### src/rtl/truth_table_capture.sv
// Exhaustive 4-input response analyser: sweeps vec 0..15, samples f at the end of each hold, checks the table.
// Optional first-mismatch reporting (err_valid/first_err) is compiled in with `define TT_FIRST_ERR_EN.
module truth_table_capture #(
    parameter int          HOLD_CYCLES = 20,
    parameter logic [15:0] EXPECTED    = 16'h0000
) (
    input  logic        clk,
    input  logic        rst,
    input  logic        start,
    output logic [3:0]  vec,
    input  logic        f,
    output logic        busy,
    output logic        done,
    output logic        pass,
    output logic [15:0] table_out
`ifdef TT_FIRST_ERR_EN
    ,
    output logic        err_valid,
    output logic [3:0]  first_err
`endif
);

    typedef enum logic [1:0] {IDLE, DRIVE, CHECK, DONE} state_t;

    // HOLD_CYCLES=256 maps to 255, so the 8-bit counter wraps cleanly at the last hold clock.
    localparam logic [7:0] HOLD_LAST = 8'(HOLD_CYCLES - 1);

    state_t     state;
    state_t     state_nxt;
    logic [7:0] cnt;
    logic       accept;
    logic       sample;

    always_comb begin
        state_nxt = state;
        accept    = 1'b0;
        sample    = 1'b0;
        case (state)
            IDLE, DONE: begin
                if (start) begin
                    accept    = 1'b1;
                    state_nxt = DRIVE;
                end
            end
            DRIVE: begin
                if (cnt == HOLD_LAST) begin
                    sample = 1'b1;
                    if (vec == 4'd15) state_nxt = CHECK;
                end
            end
            CHECK:   state_nxt = DONE;
            default: state_nxt = IDLE;
        endcase
    end

    always_ff @(posedge clk) begin
        if (rst) state <= IDLE;
        else     state <= state_nxt;
    end

    always_ff @(posedge clk) begin
        if (rst) begin
            vec       <= 4'd0;
            cnt       <= 8'd0;
            busy      <= 1'b0;
            done      <= 1'b0;
            pass      <= 1'b0;
            table_out <= 16'd0;
        end else begin
            if (accept) begin
                vec       <= 4'd0;
                cnt       <= 8'd0;
                busy      <= 1'b1;
                done      <= 1'b0;
                pass      <= 1'b0;
                table_out <= 16'd0;
            end
            if (state == DRIVE) begin
                if (sample) begin
                    table_out[vec] <= f;
                    cnt            <= 8'd0;
                    // 15 -> 0 wrap coincides with the move into CHECK
                    vec            <= vec + 4'd1;
                end else begin
                    cnt <= cnt + 8'd1;
                end
            end
            if (state == CHECK) begin
                pass <= (table_out == EXPECTED);
                done <= 1'b1;
                busy <= 1'b0;
            end
        end
    end

`ifdef TT_FIRST_ERR_EN
    always_ff @(posedge clk) begin
        if (rst || accept) begin
            err_valid <= 1'b0;
            first_err <= 4'd0;
        end else if (sample && (f != EXPECTED[vec]) && !err_valid) begin
            err_valid <= 1'b1;
            first_err <= vec;
        end
    end
`endif

endmodule

### config.mk
export PLATFORM = asap7
export DESIGN_NAME = truth_table_capture
export DESIGN_NICKNAME = d
export VERILOG_FILES = /design/src/rtl/truth_table_capture.sv
export SDC_FILE = /design/constraint.sdc
export NUM_CORES = 1
export LEC_CHECK = 0
export BUFFER_PORTS_ARGS = -buffer_cell BUFx2_ASAP7_75t_R
export CAP_MARGIN = 20
export CORE_ASPECT_RATIO = 2
export CORE_MARGIN = 1.5
export CORE_UTILIZATION = 50
export CORNER = TC
export CTS_CLUSTER_DIAMETER = 50
export CTS_CLUSTER_SIZE = 14
export DETAILED_ROUTE_END_ITERATION = 10
export PLACE_DENSITY = 0.87
export RECOVER_POWER = 50
export SLEW_MARGIN = 20
export SYNTH_ARGS = -nofsm -noshare
export SYNTH_HDL_FRONTEND = slang
export SYNTH_SLANG_ARGS = --single-unit
### constraint.sdc
# times in ps, capacitances in fF
create_clock -name clk -period 255 [get_ports clk]
set_input_delay 38.25 -clock clk [delete_from_list [all_inputs] [get_ports clk]]
set_output_delay 38.25 -clock clk [all_outputs]
set_load 2 [all_outputs]
**After elaboration in Yosys (flattened, before gate mapping)**

Index checks and enable logic that the tools add are counted.
Widths: inputs -> output; s select.

- Div/mod/pow operators: 0
- Reductions and logical operators: 8
- Eq/ne operators: 8
- Shift-type cells: 0
- $mul: 0
- Bitwise logic cells: 0
- Mux-type cells: 24
- Order comparisons: 2
- Add/subtract/negate cells: 2

Operators with widths:

| operator | count |
|---|---|
| $mux 16 | 4 |
| $mux 8 | 3 |
| $bwmux 16 | 1 |
| $logic_not 16->1 | 1 |
| $mux 4 | 3 |
| $add 8x1->8 const B | 1 |
| $eq 8x5->1 const B | 1 |
| $mux 1 | 8 |
| $mux 2 | 3 |
| $ne 2x2->1 const B | 3 |
| $pmux 2 s3 | 1 |
| $lt 4x5->1 const B | 1 |
| $add 4x1->4 const B | 1 |
| $demux 1 s4 | 1 |
| $eq 2x2->1 const B | 2 |
| $eq 4x4->1 const B | 1 |
| $ge 4x1->1 const B | 1 |
| $reduce_bool 2->1 | 2 |
| $reduce_or 2->1 | 2 |
| $reduce_and 3->1 | 1 |
| $eq 2x1->1 const B | 1 |
| $logic_not 2->1 | 1 |
| $logic_and 1x1->1 | 1 |

- RAM bits: 0
- Word-level logic and storage cells: 51
- Input port bits: 4
- Memories kept: 0
- Memory bits (read-only): 0
- Flip-flop bits (word level): 33
- Bits in latches: 0

**Logic depth before layout (Yosys ltp)**

Gate-level depths: netlist of run 1.

- Word-level depth: 8
- Gate-level depth with buffers: 7
- Depth with buffers taken out: 5

**Worst setup path after synthesis of run 1**

No wires, ideal clock.

- Kind: reg2reg
- From: register cnt[0]
- To: register table_out[3]
- Data arrival time: 256.4 ps
- Clock period less this slack: 262.1 ps
- Path slack: -7.1 ps
- Cell stages (with the launch flop): 7
- Data required time: 249.3 ps
- Cells stage by stage: DFFHQNx1 -> OR2x2 -> OR4x1 -> OR4x1 -> BUFx6f -> OA211x2 -> AO21x2

- Cells in the longest elaborated chain, start to end: 5

Ends and longest elaborated chain:

| item | RTL line | text |
|---|---|---|
| start: declaration | 30 | `logic [7:0] cnt;` |
| start signal: assignment | 85 | `cnt <= cnt + 8'd1;` |
| $eq 8x5->1 | 46 | `if (cnt == HOLD_LAST) begin` |
| $mux 1 | 46 |  |
| $mux 1 | 38 | `case (state)` |
| $mux 16 | 79 | `if (sample) begin` |
| $mux 16 | 78 | `if (state == DRIVE) begin` |
| end signal: assignment | 68 | `table_out <= 16'd0;` |
| end signal: assignment | 76 | `table_out <= 16'd0;` |
| end signal: indexed assignment | 80 | `table_out[vec] <= f;` |
| end: declaration | 15 | `output logic [15:0] table_out` |

Every way passes these cells.
A chain may end at the register's enable or synchronous reset.

**Final worst setup path of run 1**

- From: register cnt[7]
- To: register table_out[3]

Same word-level chain as after synthesis.

==> results.cfg, run 1 <==
[outcome]
outcome = finished with violations
violations = setup timing

[placed_design]
port_buffers = 26
dp_cells = 338
dp_hpwl_um = 494.4
gp_congestion = 0.5704

[cells_and_area]
drive_above_1_share = 0.4130
diodes = 0
finalNonFillerCells = 352
final_nets = 279
seq_area_sq_um = 9.623
multi_input_area_sq_um = 15.38
fillerInstances = 266
area.growth.synth_to_final_pct = 26.31

[worst_setup_path]
crit_path_cell_trace = INVx1 -> OR5x1 -> OR4x2 -> OA211x2 -> AO21x2
crit_buf_inv = 1
end_kind = flip-flop
path_depth = 5
crit_fanout = 8
cp_top_family = simple AND/OR/NAND/NOR gates
required_ps = 307
rrSetupSlack_ps = -6
cp_slowest_cell = DFFHQNx1
r2r-start = cnt[7]
worstSetupPathType = reg2reg
r2r_cells = 5
cpPeakStageDelay_ps = 64
cp.arrival_ps = 313
r2r_end = table_out[3]
cp-start-kind = flip-flop

[grt]
grtUsagem2 = 0.09574
grt.busiest_layer = M3
use_m3 = 0.1790
grt_pass1_vias = 2196
gr-usage-all-layers = 0.06972
m4_usage = 0.01902
grt_max_degree = 14
grt_pass1_wl_um = 972
grt_overflow = 0

[timing]
slew_violations = 0
post-route-period-util = 1.025
clock_skew_ps = 5.481
finalCriticalPeriod_ps = 261.5
worst_pin_slew_ps = 68.46
clock.fmax_mhz = 3824
rsz0062_at_grt = true
tns_ps = -27.82
report.final.hold_viol_count = 0
setup_viol = 5
slew_headroom = 0.7861
setup_ws_ps = -6.481

[synth]
ys_seq_area_frac = 0.3558
synth_ff_type = DFFHQNx1
ys_top_cells_by_area = DFFHQNx1, AOI211x1, INVx1
ys_top_cells_by_count = INVx1, DFFHQNx1, AND2x2
syn-mean-instance-area_sq_um = 0.1213
syn_inst = 223
synthArstFlopShare = 0
ys_types = 26
yosys_register_bits = 33
yosys_warnings = 1
synth_fp_nets = 227
yosysTopAreaCellShare = 0.3558
netlist.top_cell.by_area = DFFHQNx1
synth_most_common_cell = INVx1
syn_area_sq_um = 27.05

[routing]
drc = 0
vias_per_cell = 6.202
post_drt_wl_per_cell_um = 1.741
dr_wl_m4_um = 35
via_count = 2183
routed_wl_um = 613
drt-pass1-iter-count = 3
m2_length_um = 173
route.m3.wl_um = 370
drtIter0Drc = 54
ant_nets = 0

[floorplan]
initial_core_util = 0.5085
ios = 27
die_area_sq_um = 109.9
rows = 38
die_x_um = 8.200
die_h_um = 13.40
coreArea_sq_um = 53.19

[worst_hold_path]
worstHoldStart = rst
min_path_type = in2reg
hold-path-endpoint = vec[1]
min_path_cells = 3

[power_and_ir_drop]
ir_worst_vdd_mv = 4.059
leakage_nw = 33.79
p_per_area_nw_per_um2 = 9113

[clock_network]
numCtsBuffers = 5
cts.sinks = 33
cts_buffer_depth = 2
cts-root-buf = BUFx2
h-tree-depth = 2
clkTransAtPathRegs_ps = 31
clk_latency_ps = 54
cts_tree = done

[job]
drv_cap = 0
## cell families (layout without fill, tap and decap cells)
family	after synthesis	after routing	share of synthesized area
flops	33	33	0.3558
xor+xnor	1	1	0.005930
compound gates	55	55	0.2458
buf+inv	47	100	0.09272
simple gates	87	87	0.2997
## layout make-up
| cell class | instances | share of cell area |
|---|---|---|
| Inverter | 37 | 0.04738 |
| Tap cell | 76 | 0.06487 |
| Clock buffer | 8 | 0.02475 |
| Sequential cell | 33 | 0.2817 |
| Multi-Input combinational cell | 143 | 0.4503 |
| Timing Repair Buffer | 55 | 0.1310 |
## what timing repair did
item / 4_1_cts / 5_1_grt
setup buffers: 5 / 0
hold endpoints to repair: 1 / 0
setup endpoints to repair: 16 / 16
gates cloned: 0 / 0
hold buffers: 1 / 0
pin swaps: 1 / 4
gates resized for setup: 2 / 5
## tightest hold or removal path, cell delays in order
cell	delay (ps)
BUFx2	13
BUFx2	23
AOI21x1	11
## routing by layer
layer  up-vias  part of all wire
M2        1178              0.28
M6           0                 0
M5           0             0.054
M7           -                 0
M4          32             0.057
M3          98              0.60
M1         875                 -
## metrics by stage
stage,hold WS [ps],setup WS [ps],util,cell area (sq um),total power [W]
4_1_cts,15.51,-2.811,0.6346,33.75,0.0003114
3_3_place_gp,58.89,-13.12,0.6086,32.37,0.0002068
2_1_floorplan,56.04,-3.009,-,27.08,0.0001934
5_1_grt,14.24,-10.78,0.6423,34.16,0.0003174
6_report,15.99,-6.481,0.6423,34.16,0.0003113
3_5_place_dp,58.95,-18.53,0.6086,32.37,0.0002072
## state kept, by name (all words and copies together) (netlist names)
signal / count
pass: 1
busy: 1
done: 1
state: 2
cnt: 8
vec: 4
table_out: 16
## worst max path at each step
stage	startpoint	end	slack [ps]
finish	cnt[7]	table_out[3]	-6
CTS	cnt[1]	table_out[7]	-3
detailed placement	cnt[0]	vec[3]	-19
global route	cnt[1]	table_out[7]	-11
global placement	cnt[0]	vec[3]	-13
floorplan	cnt[0]	table_out[11]	-3
## report_power, final
group	total, W	internal (W)	switching [W]
combinational	0.0000436	0.0000194	0.0000242
sequential	0.000158	0.000156	0.00000241
clock	0.000109	0.0000563	0.0000530
## placed cells by master (no fill, tap or decap), drive strengths merged
| master | netlist | layout |
|---|---|---|
| AND5 | 5 | 5 |
| OR2 | 6 | 6 |
| NAND2 | 11 | 11 |
| NOR2 | 11 | 11 |
| OR5 | 3 | 3 |
| OA211 | 5 | 5 |
| AO221 | 2 | 2 |
| AO21 | 15 | 15 |
| AND3 | 11 | 11 |
| BUF | 10 | 63 |
| OR3 | 8 | 8 |
| XNOR2 | 1 | 1 |
| AND2 | 18 | 18 |
| NOR3 | 1 | 1 |
| AND4 | 9 | 9 |
| OR4 | 4 | 4 |
| OAI21 | 4 | 4 |
| DFFHQN | 33 | 33 |
| INV | 37 | 37 |
| AO32 | 2 | 2 |
| AOI21 | 5 | 5 |
| OA21 | 10 | 10 |
| AOI211 | 12 | 12 |
No activity file was read; power rests on OpenSTA's default activity.
==> inputs of run 2 (changes only) <==
ABC_AREA = 1   (was not set)
PLACE_DENSITY = 0.85   (was 0.87)
REMOVE_ABC_BUFFERS = 1   (was not set)
==> results.cfg, run 2 <==
[outcome]
outcome = finished clean

[grt]
gr-usage-all-layers = 0.06655
grt_max_degree = 21
grt_pass1_vias = 2591
grt_pass1_wl_um = 1148
grt_overflow = 0

[timing]
worst_pin_slew_ps = 118.3
post-route-period-util = 0.9640
tns_ps = 0
clock_skew_ps = 3.026
whs_ps = 32.60
clock.fmax_mhz = 4068
report.final.hold_viol_count = 0
slew_headroom = 0.6302
slew_violations = 0
setup_viol = 0
finalCriticalPeriod_ps = 245.8
rsz0062_at_grt = false

[cells_and_area]
finalNonFillerCells = 446
fillerInstances = 396
diodes = 0
largest_register = table_out
final_nets = 362
area.growth.synth_to_final_pct = 14.63
drive_above_1_share = 0.2374
reg.largest.list = table_out: 16 flops, cnt: 8 flops, vec: 4 flops
final_cell_mix = OAI21x1, NAND2x1, INVx1, NOR2x1, DFFHQNx1
final_common_cell = OAI21x1
largest_register_ffs = 16

[placed_design]
dp_hpwl_um = 566.7
gp_congestion = 0.5186
port_buffers = 26
dp_cells = 437

[worst_setup_path]
cp-start-kind = flip-flop
crit_fanout = 20
crit_path_cell_trace = NOR2x1 -> INVx1 -> NOR2x1 -> NAND2x1 -> NOR2x1 -> BUFx6f -> NAND2x1 -> AOI21x1
worst_path_most_repeated_cell = NOR2x1
end_kind = flip-flop
cp_slowest_cell = DFFHQNx1
crit_buf_inv = 2
cp.arrival_ps = 295
cpPeakStageDelay_ps = 67
required_ps = 304
path_depth = 8
worstSetupPathType = reg2reg
cp_top_family = simple AND/OR/NAND/NOR gates
r2r_cells = 8

[synth]
synth_ff_type = DFFHQNx1
yosys_register_bits = 33
synthArstFlopShare = 0
ys_types = 21
synth_most_common_cell = OAI21x1
ys_seq_area_frac = 0.2609
yosys_warnings = 1
ys_top_cells_by_count = OAI21x1, NAND2x1, INVx1
syn_area_sq_um = 36.89
netlist.top_cell.by_area = DFFHQNx1
syn_inst = 325
yosysTopAreaCellShare = 0.2609
ys_top_cells_by_area = DFFHQNx1, OAI21x1, NAND2x1
syn-mean-instance-area_sq_um = 0.1135

[power_and_ir_drop]
power.internal_w = 0.0002347
combPwrFrac = 0.244
power_frac_seq = 0.476
p_switching_w = 0.0001138
p_per_area_nw_per_um2 = 8243
p_clk_frac = 0.280
sw_frac_of_total = 0.3265
ir_worst_vdd_mv = 2.566
leakage_nw = 40.12

[worst_hold_path]
min_path_cells = 2
min_path_type = in2reg

[floorplan]
rows = 44
die_h_um = 15.15
ios = 27
die_area_sq_um = 137.4
initial_core_util = 0.5134
die_x_um = 9.073
coreArea_sq_um = 71.85

[clock_network]
cts_buffer_depth = 2
clkTransAtPathRegs_ps = 21
cts_tree = done
h-tree-depth = 2
cts.sinks = 33
cts-root-buf = BUFx4
cts_resized = 0
clk_latency_ps = 55
numCtsBuffers = 5

[routing]
drt-pass1-iter-count = 2
post_drt_wl_per_cell_um = 1.581
via_count = 2644
drc = 0
ant_nets = 0
vias_per_cell = 5.928
drtIter0Drc = 36
routed_wl_um = 705

[job]
drv_cap = 0
[run 2: changes by cell type in the layout (fill, tap and decap cells not counted), sizes merged, moves of 14 or more]
cell   previous run  this run
OAI21             4        58
NAND2            11        48
AOI21             5        32
NOR2             11        37
INV              37        51
[run 2: per-layer routing]
metal  part of all wire  wire, um  track usage
M7                    0         0            0
M6                    0         0            0
M5                0.033        23      0.02492
M4                0.055        39      0.01445
M3                 0.62       438       0.1683
M2                 0.29       204       0.1065
[run 2: final cells by class]
cell class	instances	area, sq um	share of cell area
flip-flops and latches	33	9.623	0.2276
well taps	88	2.566	0.06069
inverters	51	2.347	0.05552
repair buffers	45	3.849	0.09103
clock buffers	7	0.6998	0.01655
multi-input cells	222	23.20	0.5486
[run 2: final timing paths]
kind / from / end / slack, ps
setup / recovery: cnt[0] / table_out[4] / 9
hold / removal: rst / table_out[11] / 33
setup reg to reg: cnt[0] / table_out[4] / 9
hold reg to reg: done / done / 68
[run 2: metrics by stage]
stage | total power (W) | utilization | instance area, sq um | setup WS (ps)
after detailed placement | 0.0002535 | 0.5755 | 41.35 | 4.456
final | 0.0003485 | 0.5885 | 42.28 | 9.187
after CTS | 0.0003462 | 0.5852 | 42.05 | 4.058
after global placement | 0.0002528 | 0.5755 | 41.35 | 12.16
after global routing | 0.0003581 | 0.5885 | 42.28 | 0.1639
after floorplan | 0.0002266 | - | 35.17 | -155.3
[run 2: kinds of logic (layout without fill, tap and decap cells)]
family          count (synthesis)  count (layout)  synth area share
xor+xnor                        2               2          0.008696
buf+inv                        70             103            0.1103
flops                          33              33            0.2609
simple gates                  122             122            0.3142
compound gates                 98              98            0.3059
[run 2: power groups by stage]
stage / logic, W / clock network, W / registers [W]
floorplan: 0.0000551 / 0 / 0.000172
CTS: 0.0000816 / 0.0000988 / 0.000166
global route: 0.0000882 / 0.000104 / 0.000166
finish: 0.0000851 / 0.0000976 / 0.000166
global placement: 0.0000808 / 0 / 0.000172
detailed placement: 0.0000814 / 0 / 0.000172
[run 2: repair_timing]
action,4_1_cts,5_1_grt
endpoints found under the setup margin,0,3
setup buffers,0,2
hold buffers,0,0
==> inputs of run 3 (changes only) <==
CORE_ASPECT_RATIO = not set   (was 2)
CORE_UTILIZATION = 30   (was 50)
PLACE_DENSITY = 0.62   (was 0.85)
==> results.cfg, run 3 (same netlist as run 2, synthesis figures left out) <==
[clock_network]
cts_setup_buffers = 0
cts-root-buf = BUFx4
clkTransAtPathRegs_ps = 22
cts_hold_buf = 0
cts_buffer_depth = 2
cts_resized = 0
cts_tree = done
h-tree-depth = 2
clk_latency_ps = 55
cts.sinks = 33
numCtsBuffers = 5

[placed_design]
gp_congestion = 0.5129
place_ws_ps = 20.00
dp_hpwl_um = 528.7
port_buffers = 26
dp_cells = 426

[worst_setup_path]
r2r_cells = 8
cp.arrival_ps = 285
crit_fanout = 20
cpPeakStageDelay_ps = 68
worstSetupPathType = reg2reg
cp_slowest_cell = DFFHQNx1
crit_path_cell_trace = NOR2x1 -> INVx1 -> NOR2x1 -> NAND2x1 -> NOR2x1 -> BUFx6f -> NAND2x1 -> AOI21x1
cp-start-kind = flip-flop
worst_path_most_repeated_cell = NOR2x1
required_ps = 303
end_kind = flip-flop

[timing]
slew_violations = 0
slew_headroom = 0.6699
clock_skew_ps = 3.904
clock.fmax_mhz = 4213
worst_pin_slew_ps = 105.6
rsz0062_at_grt = false
report.final.hold_viol_count = 0
finalCriticalPeriod_ps = 237.3
setup_ws_ps = 17.67
post-route-period-util = 0.9307
setup_viol = 0

[cells_and_area]
area.growth.synth_to_final_pct = 13.01
largest_register_ffs = 16
fillerInstances = 617
reg.largest.list = table_out: 16 flops, cnt: 8 flops, vec: 4 flops
drive_above_1_share = 0.2288
diodes = 0
largest_register = table_out
finalNonFillerCells = 434
final_nets = 357
final_common_cell = OAI21x1
final_cell_mix = OAI21x1, NAND2x1, INVx1, NOR2x1, DFFHQNx1

[floorplan]
initial_core_util = 0.3085
die_h_um = 14.09
die_area_sq_um = 198.5
rows = 40
ios = 27
coreArea_sq_um = 119.6
die_x_um = 14.09

[routing]
routed_wl_um = 690
vias_per_cell = 5.880
post_drt_wl_per_cell_um = 1.590
via_count = 2552
ant_nets = 0
drtIter0Drc = 32
drt-pass1-iter-count = 2
drc = 0

[grt]
grt_max_degree = 21
grt_overflow = 0
grt_pass1_wl_um = 1162
grt_pass1_vias = 2518
gr-usage-all-layers = 0.04404

[job]
drv_cap = 0

[power_and_ir_drop]
p_per_area_nw_per_um2 = 8371
ir_worst_vdd_mv = 4.110
p_total_w = 0.0003489
leakage_nw = 39.59

[worst_hold_path]
min_path_cells = 2
min_path_type = in2reg

[outcome]
outcome = finished clean
-- run 3: cell types whose count changed in the layout (fill, tap and decap cells not counted) --
| cell | previous run | this run |
|---|---|---|
| INVx3 | 0 | 1 |
| BUFx3 | 14 | 9 |
-- run 3: layout make-up --
cell class	instances	area (sq um)	share of cell area
inverters	51	2.347	0.05631
well taps	80	2.333	0.05596
clock inverters	1	0.07290	0.001749
multi-input cells	222	23.20	0.5565
repair buffers	40	3.412	0.08185
clock buffers	7	0.6998	0.01679
flip-flops and latches	33	9.623	0.2309
-- run 3: worst paths after layout --
| path | from | to | slack (ps) |
|---|---|---|---|
| worst max-delay path | cnt[0] | table_out[6] | 18 |
| worst min-delay path | rst | state[0] | 10 |
| worst min register to register | pass | pass | 68 |
| worst max register to register | cnt[0] | table_out[6] | 18 |
-- run 3: through the flow --
stage	hold WS, ps	instance area [sq um]	utilization	setup TNS [ps]
6_report	9.874	41.68	0.3487	0
5_1_grt	9.622	41.68	0.3487	0
4_1_cts	9.555	41.68	0.3487	0
3_5_place_dp	67.19	40.91	0.3422	0
3_3_place_gp	66.82	40.91	0.3422	0
2_1_floorplan	32.96	35.17	-	-3934
-- run 3: routing by layer --
metal  GRT usage  wire length (um)  share of wire
M2       0.09426               278           0.40
M3       0.09619               367           0.53
M4      0.009822                29          0.042
M5       0.01173                14          0.020
M6             0                 0              0
M7             0                 0              0
-- run 3: where the power goes --
group	internal (W)	total (W)	switching (W)
sequential	0.000160	0.000164	0.00000422
clock	0.0000480	0.000104	0.0000560
combinational	0.0000236	0.0000805	0.0000568
total	0.000232	0.000349	0.000117
-- run 3: worst max-delay path, delay by kind of cell, from the launching register on --
family,cells,cell delay [ps]
buffers and inverters,2,49
DFF,1,68
AOI/OAI and AO/OA,1,11
and+or+nand+nor,5,99
